File: config.mk
export PLATFORM = asap7
export DESIGN_NAME = mem_port_arbiter
export DESIGN_NICKNAME = d
export VERILOG_FILES = /design/src/rtl/mips_pkg.sv /design/src/rtl/mem_port_arbiter.sv
export SDC_FILE = /design/constraint.sdc
export NUM_CORES = 1
export LEC_CHECK = 0
export ABC_AREA = 1
export BUFFER_PORTS_ARGS = -buffer_cell BUFx2_ASAP7_75t_R
export CAP_MARGIN = 25
export CORE_AREA = 1 1 16.7 16.9
export CORNER = TC
export CTS_CLUSTER_SIZE = 12
export DETAILED_ROUTE_END_ITERATION = 10
export DIE_AREA = 0 0 17.7 17.9
export MAX_ROUTING_LAYER = M5
export PLACE_DENSITY = 0.77
export SYNTH_ARGS = -nofsm -noshare
export SYNTH_HDL_FRONTEND = slang
export SYNTH_SLANG_ARGS = --single-unit
export TNS_END_PERCENT = 30
File: constraint.sdc
# times in ps, capacitances in fF
create_clock -name clk -period 370 [get_ports clk]
set_clock_uncertainty 20 [all_clocks]
set_input_delay 74 -clock clk [delete_from_list [all_inputs] [get_ports clk]]
set_output_delay 74 -clock clk [all_outputs]
set_load 2 [all_outputs]
File: src/rtl/mips_pkg.sv
// Shared types and constants for the memory-port arbiter: FSM states,
// memory command payload and reset/zero values.
package mips_pkg;

    localparam int unsigned XLEN = 32;
    localparam int unsigned BE_W = 4;
    localparam int unsigned WD_W = 8;

    localparam logic [XLEN-1:0] ZERO_WORD = '0;
    localparam logic [BE_W-1:0] ZERO_BE   = '0;
    localparam logic [BE_W-1:0] FULL_BE   = '1;

    typedef enum logic [2:0] {
        IDLE   = 3'd0,
        BUSY_I = 3'd1,
        BUSY_D = 3'd2,
        RESP_I = 3'd3,
        RESP_D = 3'd4
    } arb_state_t;

    localparam arb_state_t RST_STATE = IDLE;

    typedef struct packed {
        logic            we;
        logic [BE_W-1:0] be;
        logic [XLEN-1:0] addr;
        logic [XLEN-1:0] wdata;
    } mem_cmd_t;

    localparam mem_cmd_t ZERO_CMD = '0;

    function automatic logic is_busy(input arb_state_t s);
        return (s == BUSY_I) || (s == BUSY_D);
    endfunction

endpackage

File: src/rtl/mem_port_arbiter.sv
// Arbitrates a fetch port and a data port onto one single-port memory,
// with bounded data bursts, fetch abort and a BUSY watchdog.
module mem_port_arbiter
    import mips_pkg::*;
#(
    parameter int unsigned MAX_DATA_BURST = 4,
    parameter int unsigned TIMEOUT        = 255
) (
    input  logic            clk,
    input  logic            rst_n,

    input  logic            if_req,
    input  logic [XLEN-1:0] if_addr,
    input  logic            if_abort,
    output logic            if_ack,
    output logic [XLEN-1:0] if_rdata,
    output logic            if_stall,

    input  logic            d_req,
    input  logic            d_we,
    input  logic [BE_W-1:0] d_be,
    input  logic [XLEN-1:0] d_addr,
    input  logic [XLEN-1:0] d_wdata,
    output logic            d_ack,
    output logic [XLEN-1:0] d_rdata,
    output logic            d_stall,
    output logic            bus_err,

    output logic            mem_req,
    output logic            mem_we,
    output logic [BE_W-1:0] mem_be,
    output logic [XLEN-1:0] mem_addr,
    output logic [XLEN-1:0] mem_wdata,
    input  logic            mem_ack,
    input  logic [XLEN-1:0] mem_rdata
);

    localparam int unsigned    BURST_W   = $clog2(MAX_DATA_BURST + 1);
    localparam logic [BURST_W-1:0] BURST_MAX = BURST_W'(MAX_DATA_BURST);
    localparam logic [WD_W-1:0]    WD_LAST   = WD_W'(TIMEOUT - 1);

    arb_state_t         state_q;
    arb_state_t         state_d;
    logic [BURST_W-1:0] burst_q;
    logic [WD_W-1:0]    wd_q;
    logic               abort_q;
    mem_cmd_t           cmd_q;

    logic               grant_i;
    logic               grant_d;
    logic               wd_expired;
    logic               fetch_ok;
    logic               burst_full;
    logic               kill_fetch;
    logic [XLEN-1:0]    resp_data;

    assign fetch_ok   = if_req & ~if_abort;
    assign burst_full = (burst_q == BURST_MAX);
    assign kill_fetch = abort_q | ((state_q == BUSY_I) & if_abort);
    // Writes and watchdog expiries both return a zero word.
    assign resp_data  = (mem_ack && !cmd_q.we) ? mem_rdata : ZERO_WORD;

    // State register.
    always_ff @(posedge clk or negedge rst_n) begin
        if (!rst_n) begin
            state_q <= RST_STATE;
        end else begin
            state_q <= state_d;
        end
    end

    // Next-state and grant decode; arbitration only from IDLE.
    always_comb begin
        state_d    = state_q;
        grant_i    = 1'b0;
        grant_d    = 1'b0;
        wd_expired = 1'b0;
        case (state_q)
            IDLE: begin
                if (fetch_ok && (!d_req || burst_full)) begin
                    grant_i = 1'b1;
                    state_d = BUSY_I;
                end else if (d_req) begin
                    grant_d = 1'b1;
                    state_d = BUSY_D;
                end
            end
            BUSY_I: begin
                if (mem_ack) begin
                    state_d = RESP_I;
                end else if (wd_q == WD_LAST) begin
                    wd_expired = 1'b1;
                    state_d    = RESP_I;
                end
            end
            BUSY_D: begin
                if (mem_ack) begin
                    state_d = RESP_D;
                end else if (wd_q == WD_LAST) begin
                    wd_expired = 1'b1;
                    state_d    = RESP_D;
                end
            end
            RESP_I:  state_d = IDLE;
            RESP_D:  state_d = IDLE;
            default: state_d = IDLE;
        endcase
    end

    // Registered datapath: command latch, counters, responses.
    always_ff @(posedge clk or negedge rst_n) begin
        if (!rst_n) begin
            cmd_q    <= ZERO_CMD;
            burst_q  <= '0;
            wd_q     <= '0;
            abort_q  <= 1'b0;
            mem_req  <= 1'b0;
            if_ack   <= 1'b0;
            d_ack    <= 1'b0;
            bus_err  <= 1'b0;
            if_rdata <= ZERO_WORD;
            d_rdata  <= ZERO_WORD;
        end else begin
            if_ack  <= 1'b0;
            d_ack   <= 1'b0;
            bus_err <= wd_expired;
            mem_req <= is_busy(state_d);
            wd_q    <= (is_busy(state_q) && is_busy(state_d)) ? wd_q + 1'b1 : '0;

            if (grant_i) begin
                cmd_q   <= '{we: 1'b0, be: FULL_BE, addr: if_addr, wdata: ZERO_WORD};
                burst_q <= '0;
            end
            if (grant_d) begin
                cmd_q <= '{we: d_we, be: d_be, addr: d_addr, wdata: d_wdata};
                if (!if_req) begin
                    burst_q <= '0;
                end else if (!burst_full) begin
                    burst_q <= burst_q + 1'b1;
                end
            end

            // An aborted fetch still finishes on the bus but is not delivered.
            if (state_q == BUSY_I && state_d == RESP_I) begin
                cmd_q  <= ZERO_CMD;
                if_ack <= ~kill_fetch;
                if (!kill_fetch) begin
                    if_rdata <= resp_data;
                end
            end
            if (state_q == BUSY_D && state_d == RESP_D) begin
                cmd_q   <= ZERO_CMD;
                d_ack   <= 1'b1;
                d_rdata <= resp_data;
            end

            if (state_q == RESP_I) begin
                abort_q <= 1'b0;
            end else if (state_q == BUSY_I && if_abort) begin
                abort_q <= 1'b1;
            end
        end
    end

    assign mem_we    = cmd_q.we;
    assign mem_be    = cmd_q.be;
    assign mem_addr  = cmd_q.addr;
    assign mem_wdata = cmd_q.wdata;

    assign if_stall  = if_req & ~if_ack;
    assign d_stall   = d_req & ~d_ack;

endmodule

Word level (Yosys, flattened, before mapping):

Cells that the tools add are included.

* logic and storage cells: 79
* bits in registers: 152
* output and inout bits: 139
* input port bits: 139

* add/subtract/negate cells: 2
* bitwise operators: 9
* reduce and logical (&&, ||, !) cells: 16
* eq/ne operators: 9
* mux-type cells: 29

Operators by type and width (count)
* $mux W69: 4
* $mux W32: 1
* $mux W3: 10
* $eq A3 B2 Y1 const B: 4
* $mux W1: 12
* $pmux W3 S3: 1
* $add A8 B1 Y8 const B: 1
* $eq A8 B8 Y1 const B: 1
* $mux W8: 1
* $eq A3 B1 Y1 const B: 2
* $eq A3 B3 Y1 const B: 2
* $logic_and A1 B1 Y1: 6
* $and A1 B1 Y1: 4
* $not A1 Y1: 4
* $reduce_bool A4 Y1: 1
* $add A3 B1 Y3 const B: 1
* $logic_not A3 Y1: 1
* $logic_or A1 B1 Y1: 3
* $logic_not A1 Y1: 2
* $reduce_and A2 Y1: 1
* $reduce_bool A2 Y1: 1
* $reduce_or A2 Y1: 1
* $or A1 B1 Y1: 1

Depth between registers and ports, before layout:

Gate-level depths: netlist (run 1).

* word-level depth: 9
* gate-level depth with buffers: 10

Least setup slack after synthesis (run 1):

No wires, ideal clock.

* path kind: register to register
* start: register wd_q[0]
* end: register if_rdata[22]
* arrival time: 271.0 ps
* buffers on the path: 2
* slack: 50.6 ps
* setup time: 28.4 ps
* cell stages (with the launch flop): 10
* path through: DFFASRHQNx1 -> INVx2 -> NOR2x1 -> NAND2x1 -> OAI21x1 -> NAND3x1 -> BUFx3 -> BUFx2 -> NAND2x1 -> OAI21x1

* longest elaborated chain between the ends: 7
* elaborated cells between the ends (all ways): 9

RTL lines
* from (decl): RTL line mem_port_arbiter.sv:45 `logic [WD_W-1:0] wd_q;`
* from (signal assigned): RTL line mem_port_arbiter.sv:128 `wd_q <= (is_busy(state_q) && is_busy(state_d)) ? wd_q + 1'b1 : '0;`
* $eq A8 B8 Y1 *: RTL line mem_port_arbiter.sv:91, mem_port_arbiter.sv:99
* $mux W3, on equally long branches: RTL line mem_port_arbiter.sv:99, mem_port_arbiter.sv:91
* $mux W3, on equally long branches: RTL line mem_port_arbiter.sv:97, mem_port_arbiter.sv:89
* $pmux W3 S3 *: RTL line mem_port_arbiter.sv:78 `case (state_q)`
* $eq A3 B2 Y1 *: RTL line mem_port_arbiter.sv:144 `if (state_q == BUSY_I && state_d == RESP_I) begin`
* $logic_and A1 B1 Y1 *: RTL line mem_port_arbiter.sv:144
* $reduce_and A2 Y1 (no source line) *
* to (signal assigned): RTL line mem_port_arbiter.sv:148 `if_rdata <= resp_data;`
* to (decl): RTL line mem_port_arbiter.sv:16 `output logic [XLEN-1:0] if_rdata,`

Mark *: on every way between the ends. The rest lies on a longest branch, timed or not.
A chain may end at the register's enable or synchronous reset.

==> results.cfg, run 1 <==
[run_status]
status = completed

[pwr]
powerDensity_mw_per_mm2 = 15500
ir_worst_vdd_v = 0.00626
p_total_w = 0.00246
p_leak_nw = 108

[routing]
wl_per_cell_um = 1.76
num_vias = 9128
postRouteAntennaNets = 0
vias_per_cell = 6.00
routed_wl_um = 2680
drt_first_pass_iters = 4
drt_iter0_drc = 116
drc = 0

[clock_tree]
cts_resized = 0
numCtsBuffers = 17
cts_tree = built
numClockSinks = 151
clk_path_buf_depth = 2
cts_setup_buffers = 0
h-tree-depth = 4
insertion_delay_ps = 85
cts_root_buf = BUFx4
path_clk_slew_ps = 18

[synth]
yosys.area.top_type = DFFASRHQNx1
yosysTopAreaCellShare_pct = 47.3
yosysMostFrequentCell = INVx1
avgSynthCellArea_sq_um = 0.130
yosys-top-cells-count = 253 x INVx1, 151 x DFFASRHQNx1, 114 x NAND2x1
yosys_warnings = 1
ys_seq_area_share_pct = 47.3
synthDistinctLibCells = 22
ys.flop_type = DFFASRHQNx1
ys_ff_latch = 151
ys_top_cells_by_area = DFFASRHQNx1 47%, OAI21x1 10%, INVx1 9.1%, NAND2x1 8.2%, NOR2x1 6.2%
synthCells = 928
netlist_area_sq_um = 121
async_flop_share_pct = 100

[critical_path]
path_cells = NAND2x2 -> NOR2x1 -> INVx1 -> NAND2x1 -> NAND2x2 -> BUFx3 -> NAND3x1 -> NAND2x1
worst_setup_path_end_kind = flip-flop
crit_slowest_cell = DFFASRHQNx1
path_class = reg2reg
worstPathArrival_ps = 388
cpPeakStageDelay_ps = 84
crit_required_ps = 413
crit_fanout = 21
startpoint_type = flip-flop

[global_route]
grt_start_max_net_pins = 51
grt_pass1_wl_um = 4310
grt_usage_pct = 13.5
grt_pass1_vias = 8940
grt_overflow = 0

[floorplanning]
ioPinCount = 278
start_util_pct = 49.4
fp.dieW_um = 17.7
die_area_sq_um = 317
core_sq_um = 245
num_rows = 58
die_h_um = 17.9

[place]
gp_congestion = 0.574
dp_hpwl_um = 2030
port-buffer-count = 277

[timing]
timing.final.crit_share_pct = 93.3
fmax_ghz = 2.90
setup_viol = 0
rsz0062_at_grt = no
slew_viol_final = 0
slew_headroom_pct = 56.8
setup_tns_ps = 0
hold_violations = 0
worst_pin_slew_ps = 138
fin_crit_ps = 345

[job]
maxCapViolations = 0

[cells_and_area]
syn2layout_area_growth_pct = 31.3
multi_input_area_sq_um = 48.7
nFillCells = 1382
seq_area_sq_um = 57.2
layout-drive-gt1-share_pct = 28.2
final_nets = 1531
antenna_cells = 0

[hold_path]
hold_path.class = in2reg
[critical path: cells and delay by family, from the launching register on]
| kind | cells | cell delay [ps] |
|---|---|---|
| and+or+nand+nor | 6 | 136 |
| buffers and inverters | 2 | 75 |
| DFF | 1 | 84 |
[layer usage]
metal	track usage [%]	up-vias	wire length [um]
M7	-	-	0
M6	-	0	0
M5	4.18	0	173
M4	2.97	179	223
M3	21.4	574	1320
M2	22.4	4853	956
M1	-	3522	-
[power breakdown]
group          total [W]  internal (W)  switching (W)
clock network   0.000440      0.000223       0.000217
registers       0.000798      0.000702      0.0000958
logic            0.00122      0.000461       0.000760
[registers in the layout, summed over array words and instances (netlist names)]
register   cells
abort_q        1
burst_q        3
bus_err        1
d_ack          1
d_rdata       32
if_ack         1
if_rdata      32
mem_addr      32
mem_be         4
mem_req        1
mem_wdata     32
mem_we         1
state_q        2
wd_q           8
[layout by cell type, fill, tap and decap left out, types with 3 or more instances in the layout]
master,instances
INVx5,4
BUFx6f,12
AND2x2,6
TIEHIx1,151
OR3x1,37
XNOR2x2,4
BUFx3,15
BUFx2,314
NOR2x1,86
INVx6,4
OAI21x1,109
NAND2x1,114
NAND3x1,33
INVx2,4
AO21x1,35
AOI21x1,37
AND3x1,3
DFFASRHQNx1,151
BUFx10,17
NAND2x2,3
INVx1,253
[through the flow]
| step | utilization (%) | hold WS, ps | setup slack (ps) | cells | area (sq um) |
|---|---|---|---|---|---|
| finish | 64.8 | 2.54 | 24.8 | 1521 | 159 |
| floorplan | - | 32.8 | 50.6 | 1078 | 128 |
| detailed placement | 61.5 | 36.7 | 10.3 | 1452 | 151 |
| global placement | 61.5 | 36.5 | 13.5 | 1452 | 151 |
| CTS | 64.7 | 2.08 | 26.7 | 1518 | 159 |
| global route | 64.8 | 0.344 | 12.6 | 1521 | 159 |
[cell type report]
class / count / area share (%)
Clock buffer: 19 / 2.27
Clock inverter: 13 / 1.14
Inverter: 258 / 7.17
Multi-Input combinational cell: 471 / 30.7
Sequential cell: 151 / 36.0
Tap cell: 116 / 2.13
Tie cell: 151 / 4.15
Timing Repair Buffer: 342 / 16.5
[cells by family (layout without fill, tap and decap cells)]
| group | Yosys count | in the layout | share of synthesized area, % |
|---|---|---|---|
| AND/OR/NAND/NOR | 283 | 283 | 22.7 |
| XOR/XNOR | 6 | 6 | 0.795 |
| AO/OA/AOI/OAI | 182 | 182 | 16.7 |
| buffers and inverters | 305 | 632 | 12.4 |
| flip-flops | 151 | 151 | 47.3 |
| other | 1 | 151 | 0.0361 |
[what timing repair did]
| action | in CTS | in global routing |
|---|---|---|
| hold endpoints to repair | 75 | 5 |
| hold buffers | 34 | 3 |
| endpoints found under the setup margin | 0 | 0 |
[final timing paths]
kind / start / cells past startpoint / slack, ps / end
min: if_addr[17] / 5 / 3 / mem_addr[17]
min reg2reg: mem_wdata[12] / 1 / 36 / mem_wdata[12]
max: d_ack / 8 / 25 / mem_addr[21]
max reg2reg: d_ack / 8 / 25 / mem_addr[21]
min in group asynchronous: rst_n / 3 / 14 / d_rdata[5]
max in group asynchronous: rst_n / 4 / 196 / mem_wdata[27]
No activity file was read; power rests on OpenSTA's default activity.
==> inputs of run 2 (changes only) <==
--- a/config.mk
+++ b/config.mk
@@ -8,13 +8,14 @@
 export ABC_AREA = 1
 export BUFFER_PORTS_ARGS = -buffer_cell BUFx2_ASAP7_75t_R
 export CAP_MARGIN = 25
-export CORE_AREA = 1 1 16.7 16.9
+export CORE_AREA = 1 1 12.3 23.6
 export CORNER = TC
+export CTS_BUF_LIST = BUFx8_ASAP7_75t_R
 export CTS_CLUSTER_SIZE = 12
 export DETAILED_ROUTE_END_ITERATION = 10
-export DIE_AREA = 0 0 17.7 17.9
+export DIE_AREA = 0 0 13.3 24.6
 export MAX_ROUTING_LAYER = M5
-export PLACE_DENSITY = 0.77
+export PLACE_DENSITY = 0.78
 export SYNTH_ARGS = -nofsm -noshare
 export SYNTH_HDL_FRONTEND = slang
 export SYNTH_SLANG_ARGS = --single-unit
==> constraint.sdc (replaced) <==
# times in ps, capacitances in fF
create_clock -name clk -period 288 [get_ports clk]
set_clock_uncertainty 20 [all_clocks]
set_input_delay 57.6 -clock clk [delete_from_list [all_inputs] [get_ports clk]]
set_output_delay 57.6 -clock clk [all_outputs]
set_load 2 [all_outputs]
==> run 2 against run 1 <==
The flow now finishes with violations (negative setup slack). Global-route usage increased by 0.83 points. Sequential power increased by 28%. Wire length increased by 12%. Final cell count increased by 8.2%. Clock power increased by 15%. Total power increased by 41%. Die area increased by 3.3%. Cell area increased by 10%. Flip-flop and latch count unchanged. Critical path depth increased by 1. Largest cell class unchanged. Highest routed layer unchanged.
==> results.cfg, run 2 (synthesized netlist as in run 1, its figures left out) <==
[run_status]
status = complete, but fails checks
violations = negative setup slack

[clock_tree]
numClockSinks = 151
path_clk_slew_ps = 18
h-tree-depth = 4
clk_path_buf_depth = 2
insertion_delay_ps = 66
numCtsBuffers = 17
cts_root_buf = BUFx8
cts_tree = built

[critical_path]
crit_slowest_cell = DFFASRHQNx1
worst_setup_path_end_kind = flip-flop
cpPeakStageDelay_ps = 70
rr_endpoint = mem_addr[6]
worst-path-buf-inv = 4
crit_fanout = 5
r2r_start = d_ack
crit_required_ps = 326
startpoint_type = flip-flop
r2r_slack_ps = -9
cpLargestDelayFamily = simple AND/OR/NAND/NOR gates
path_cells = BUFx3 -> INVx2 -> OR3x1 -> NAND2x1 -> NAND2x2 -> BUFx6f -> BUFx24 -> NAND3x2 -> NAND2x1
path_class = reg2reg
crit_top_cell = NAND2x1
reg2reg_depth = 9
worstPathArrival_ps = 335

[place]
port-buffer-count = 277
gp_congestion = 0.623
dp_hpwl_um = 2280

[cells_and_area]
final_cell_mix = 310 x BUFx2, 251 x INVx1, 151 x DFFASRHQNx1, 151 x TIEHIx1, 109 x OAI21x1
mostFrequentLayoutCell = BUFx2
antenna_cells = 0
seq_area_sq_um = 57.2
utilization_pct = 69.7
final_nets = 1606
multi_input_area_sq_um = 52.9
syn2layout_area_growth_pct = 44.9
nFillCells = 1257
layout-drive-gt1-share_pct = 35.2

[timing]
rsz0062_at_grt = yes
timing.final.crit_share_pct = 103
setup_tns_ps = -285
fmax_ghz = 3.36
setup_ws_ps = -9.27
fin_crit_ps = 297
hold_violations = 0
setup_viol = 55
worst_pin_slew_ps = 93.3
slew_viol_final = 0
slew_headroom_pct = 70.9

[routing]
drt_iter0_drc = 128
drt_first_pass_iters = 3
postRouteAntennaNets = 0
num_vias = 9411
drc = 0
wl_per_cell_um = 1.81
vias_per_cell = 5.72
routed_wl_um = 2990

[floorplanning]
start_util_pct = 48.1
core_sq_um = 252
fp.dieW_um = 13.3
die_area_sq_um = 327
num_rows = 83
die_h_um = 24.6
ioPinCount = 278

[pwr]
p_total_w = 0.00346
p_leak_nw = 135
powerDensity_mw_per_mm2 = 19700
ir_worst_vdd_v = 0.0109

[global_route]
grt_pass1_vias = 9156
grt_start_max_net_pins = 42
grt_pass1_wl_um = 4590
grt_overflow = 0
grt_usage_pct = 14.4

[hold_path]
hold_path.class = in2reg
whs_endpoint = mem_addr[17]
hp-start = if_addr[17]
holdPathStages = 5

[job]
maxCapViolations = 0
[run 2: report_power, final]
part	switching (W)	internal [W]	total [W]
Clock	0.000266	0.000242	0.000508
Combinational	0.00111	0.000824	0.00194
Sequential	0.000119	0.000902	0.00102
Total	0.00150	0.00197	0.00346
[run 2: timing repair]
item	in CTS	in global routing
pin swaps	2	45
endpoints found under the hold margin	56	0
endpoints found under the setup margin	102	134
setup buffers	4	12
hold buffers	36	0
resized for setup	10	61
gates cloned	3	9
[run 2: area by class of cell]
class                   instances  share of cell area (%)
multi-input cells             471                    30.2
tie cells                     151                    3.76
flip-flops and latches        151                    32.6
clock inverters                14                    1.18
well taps                     166                    2.76
inverters                     258                    6.52
clock buffers                  18                    1.80
repair buffers                417                    21.2
[run 2: worst max path at each step]
stage                start            end  cells after the start
finish               d_ack    mem_addr[6]                      9
global placement    if_req  mem_wdata[30]                     10
CTS                  d_ack    mem_addr[4]                      8
global route         d_ack    mem_addr[6]                      9
floorplan            d_ack      mem_be[0]                      8
detailed placement  if_req  mem_wdata[25]                     10
[run 2: metrics by stage]
stage / instance area (sq um) / setup slack (ps) / hold WS, ps / cells
5_1_grt: 175 / -17.7 / 4.36 / 1646
6_report: 175 / -9.27 / 6.45 / 1646
3_3_place_gp: 159 / -15.9 / 36.5 / 1550
2_1_floorplan: 129 / -31.2 / 16.4 / 1078
3_5_place_dp: 159 / -18.3 / 36.9 / 1550
4_1_cts: 168 / -2.23 / 3.77 / 1625
[run 2: worst register-to-register path, stage by stage, from the launching register on]
cell,delay [ps]
DFFASRHQNx1,70
BUFx3,28
INVx2,8
OR3x1,36
NAND2x1,24
NAND2x2,20
BUFx6f,23
BUFx24,26
NAND3x2,25
NAND2x1,12
[run 2: layer usage]
layer | routed length [um] | vias up | GRT usage (%) | part of all wire (%)
M7 | 0 | - | - | 0
M6 | 0 | 0 | - | 0
M5 | 153 | 0 | 4.53 | 5.1
M4 | 273 | 147 | 3.92 | 9.1
M3 | 1600 | 581 | 23.9 | 54
M2 | 960 | 5023 | 21.4 | 32
M1 | - | 3660 | - | -
==> inputs of run 3 (changes only) <==
--- a/config.mk
+++ b/config.mk
@@ -5,17 +5,16 @@
 export SDC_FILE = /design/constraint.sdc
 export NUM_CORES = 1
 export LEC_CHECK = 0
-export ABC_AREA = 1
 export BUFFER_PORTS_ARGS = -buffer_cell BUFx2_ASAP7_75t_R
 export CAP_MARGIN = 25
-export CORE_AREA = 1 1 12.3 23.6
+export CORE_AREA = 1 1 11.4 21.8
 export CORNER = TC
 export CTS_BUF_LIST = BUFx8_ASAP7_75t_R
 export CTS_CLUSTER_SIZE = 12
 export DETAILED_ROUTE_END_ITERATION = 10
-export DIE_AREA = 0 0 13.3 24.6
+export DIE_AREA = 0 0 12.4 22.8
 export MAX_ROUTING_LAYER = M5
-export PLACE_DENSITY = 0.78
+export PLACE_DENSITY = 0.79
 export SYNTH_ARGS = -nofsm -noshare
 export SYNTH_HDL_FRONTEND = slang
 export SYNTH_SLANG_ARGS = --single-unit
==> run 3 against run 2 <==
Non-clock buffer count fell by 28. Cell area fell by 19%. Largest power group unchanged. Utilization fell by 2.8 points. The flow still finishes with violations (negative setup slack). Highest routed layer unchanged.
==> results.cfg, run 3 <==
[floorplanning]
ioPinCount = 278
die_h_um = 22.8
core_sq_um = 213
start_util_pct = 47.0
fp.dieW_um = 12.4
num_rows = 76
die_area_sq_um = 283

[synth]
yosys_warnings = 1
async_flop_share_pct = 100
yosys.area.top_type = DFFASRHQNx1
ys_seq_area_share_pct = 57.3
ys_top_cells_by_area = DFFASRHQNx1 57%, AND3x1 6.6%, INVx1 6.5%, AND2x2 6.2%, AO21x1 6.1%
yosys-top-cells-count = 151 x DFFASRHQNx1, 148 x INVx1, 75 x AND3x1
synth_compound_area_share_pct = 16.7
synth_fa_ha_area_share_pct = 0
synthDistinctLibCells = 28
ys.flop_type = DFFASRHQNx1
synthCells = 674
ys_ff_latch = 151
netlist_area_sq_um = 99.9
yosysMostFrequentCell = DFFASRHQNx1
avgSynthCellArea_sq_um = 0.148
synth_xor_area_share_pct = 0.642
yosys.area_share.simple_pct = 15.3
yosysTopAreaCellShare_pct = 57.3
synth_comb_area_leader = compound AO/OA/AOI/OAI gates

[global_route]
grt_overflow = 0
grt_start_max_net_pins = 50
grt_pass1_wl_um = 4120
grt_usage_pct = 15.2
grt_pass1_vias = 8176

[pwr]
combPwrFrac_pct = 50.4
p_leak_nw = 103
pwr-share-seq_pct = 33.4
internal_power_w = 0.00180
powerDensity_mw_per_mm2 = 20100
p_sw_w = 0.00105
p_sw_share_pct = 36.9
ir_worst_vdd_v = 0.00935
pwr-share-clk_pct = 16.2

[critical_path]
worst_setup_path_end_kind = flip-flop
crit_required_ps = 312
crit_start = wd_q[3]
startpoint_type = flip-flop
crit_fanout = 7
r2r_start = wd_q[3]
path_class = reg2reg
worstPathArrival_ps = 334

[timing]
slew_viol_final = 0
fin_crit_ps = 310
timing.final.crit_share_pct = 108
setup_ws_ps = -21.6
worst_pin_slew_ps = 98.1
fmax_ghz = 3.23
rsz0062_at_grt = yes
slew_headroom_pct = 69.4
setup_viol = 138
hold_violations = 0

[cells_and_area]
syn2layout_area_growth_pct = 42.6
nFillCells = 1120
final_cell_mix = 343 x BUFx2, 151 x DFFASRHQNx1, 151 x TIEHIx1, 149 x INVx1, 74 x AND3x1
layout-drive-gt1-share_pct = 43.5
mostFrequentLayoutCell = BUFx2
multi_input_area_sq_um = 33.1
antenna_cells = 0
seq_area_sq_um = 57.2
stdcell_count = 1357
final_nets = 1331

[routing]
wl_per_cell_um = 2.02
postRouteAntennaNets = 0
wl_m2_um = 778
routed_wl_um = 2750
wl_m3_um = 1460
drc = 0
drt_iter0_drc = 212
dr_wl_m4_um = 305
num_vias = 8492
vias_per_cell = 6.26
drt_first_pass_iters = 5

[clock_tree]
h-tree-depth = 4
numCtsBuffers = 17
cts_tree = built
clk_path_buf_depth = 2
numClockSinks = 151
path_clk_slew_ps = 16
cts_root_buf = BUFx8
insertion_delay_ps = 64

[place]
gp_congestion = 0.608
dp_hpwl_um = 2000
dpl_worst_slack_ps = -22.5
port-buffer-count = 277
post-place-cells = 1249

[run_status]
status = complete, but fails checks
violations = negative setup slack

[job]
maxCapViolations = 0

[hold_path]
hold_path.class = in2reg
hp-start = if_req
[run 3: cell count changes after synthesis, moves of 35 or more]
cell	change
AND3x1	+72
NOR2x1	-83
OAI21x1	-107
AO32x1	+35
INVx1	-105
AOI21x1	-36
NAND2x1	-106
AND2x2	+65
AO21x1	+35
[run 3: layer usage]
| metal | part of all wire (%) | track usage, % | vias to the layer above |
|---|---|---|---|
| M1 | - | - | 3112 |
| M2 | 28 | 21.8 | 4469 |
| M3 | 53 | 24.9 | 727 |
| M4 | 11 | 3.91 | 184 |
| M5 | 7.5 | 6.27 | 0 |
| M6 | 0 | - | 0 |
| M7 | 0 | - | - |
[run 3: final timing paths]
check / to / slack [ps] / cells after the start
min in group asynchronous: d_rdata[3] / 14 / 3
worst max register to register: if_rdata[20] / -22 / 6
worst min-delay path: burst_q[2] / 6 / 2
worst min register to register: mem_be[3] / 50 / 2
max in group asynchronous: mem_addr[10] / 139 / 4
worst max-delay path: if_rdata[20] / -22 / 6
[run 3: cells by family after synthesis]
group	count (synthesis)
AOI/OAI and AO/OA	153
xor gates and xnor gates	4
buffers and inverters	192
DFF	151
other	1
and+or+nand+nor	173
[run 3: timing repair]
| item | CTS | global route |
|---|---|---|
| pin swaps | 21 | 23 |
| setup buffers | 0 | 3 |
| cloned | 2 | 3 |
| endpoints found under the setup margin | 121 | 147 |
| hold buffers | 64 | 4 |
| hold endpoints to repair | 90 | 4 |
| gates resized for setup | 6 | 13 |
[run 3: stage by stage]
step                power (W)  hold slack [ps]  setup TNS, ps  area, sq um  utilization, %
finish                0.00286             5.54          -2115          142            66.9
global route          0.00295             1.38          -3106          142            66.9
CTS                   0.00285            0.201          -1425          141            66.4
detailed placement    0.00235             50.2          -1325          132            62.0
global placement      0.00233             50.4          -1000          132            62.0
floorplan             0.00193             16.4          -1784          107               -
[run 3: critical path, stage by stage, from the launching register on]
cell and delay, ps:
DFFASRHQNx1 62, OR4x1 40, OR5x1 57, AO21x2 42, INVx3 19, BUFx3 26, AO21x1 21
[run 3: power groups by stage]
stage | combinational, W | clock [W] | sequential, W
2_1_floorplan | 0.000970 | 0 | 0.000960
5_1_grt | 0.00150 | 0.000488 | 0.000966
3_5_place_dp | 0.00138 | 0 | 0.000968
6_report | 0.00144 | 0.000464 | 0.000955
4_1_cts | 0.00142 | 0.000470 | 0.000956
3_3_place_gp | 0.00137 | 0 | 0.000964
[run 3: area by class of cell]
cell class	instances	area share [%]
tap	152	3.11
sequential	151	40.2
multi-input combinational	332	23.2
inverter	150	4.65
timing repair buffer	389	21.2
clock inverter	14	0.717
clock buffer	18	2.21
tie	151	4.64
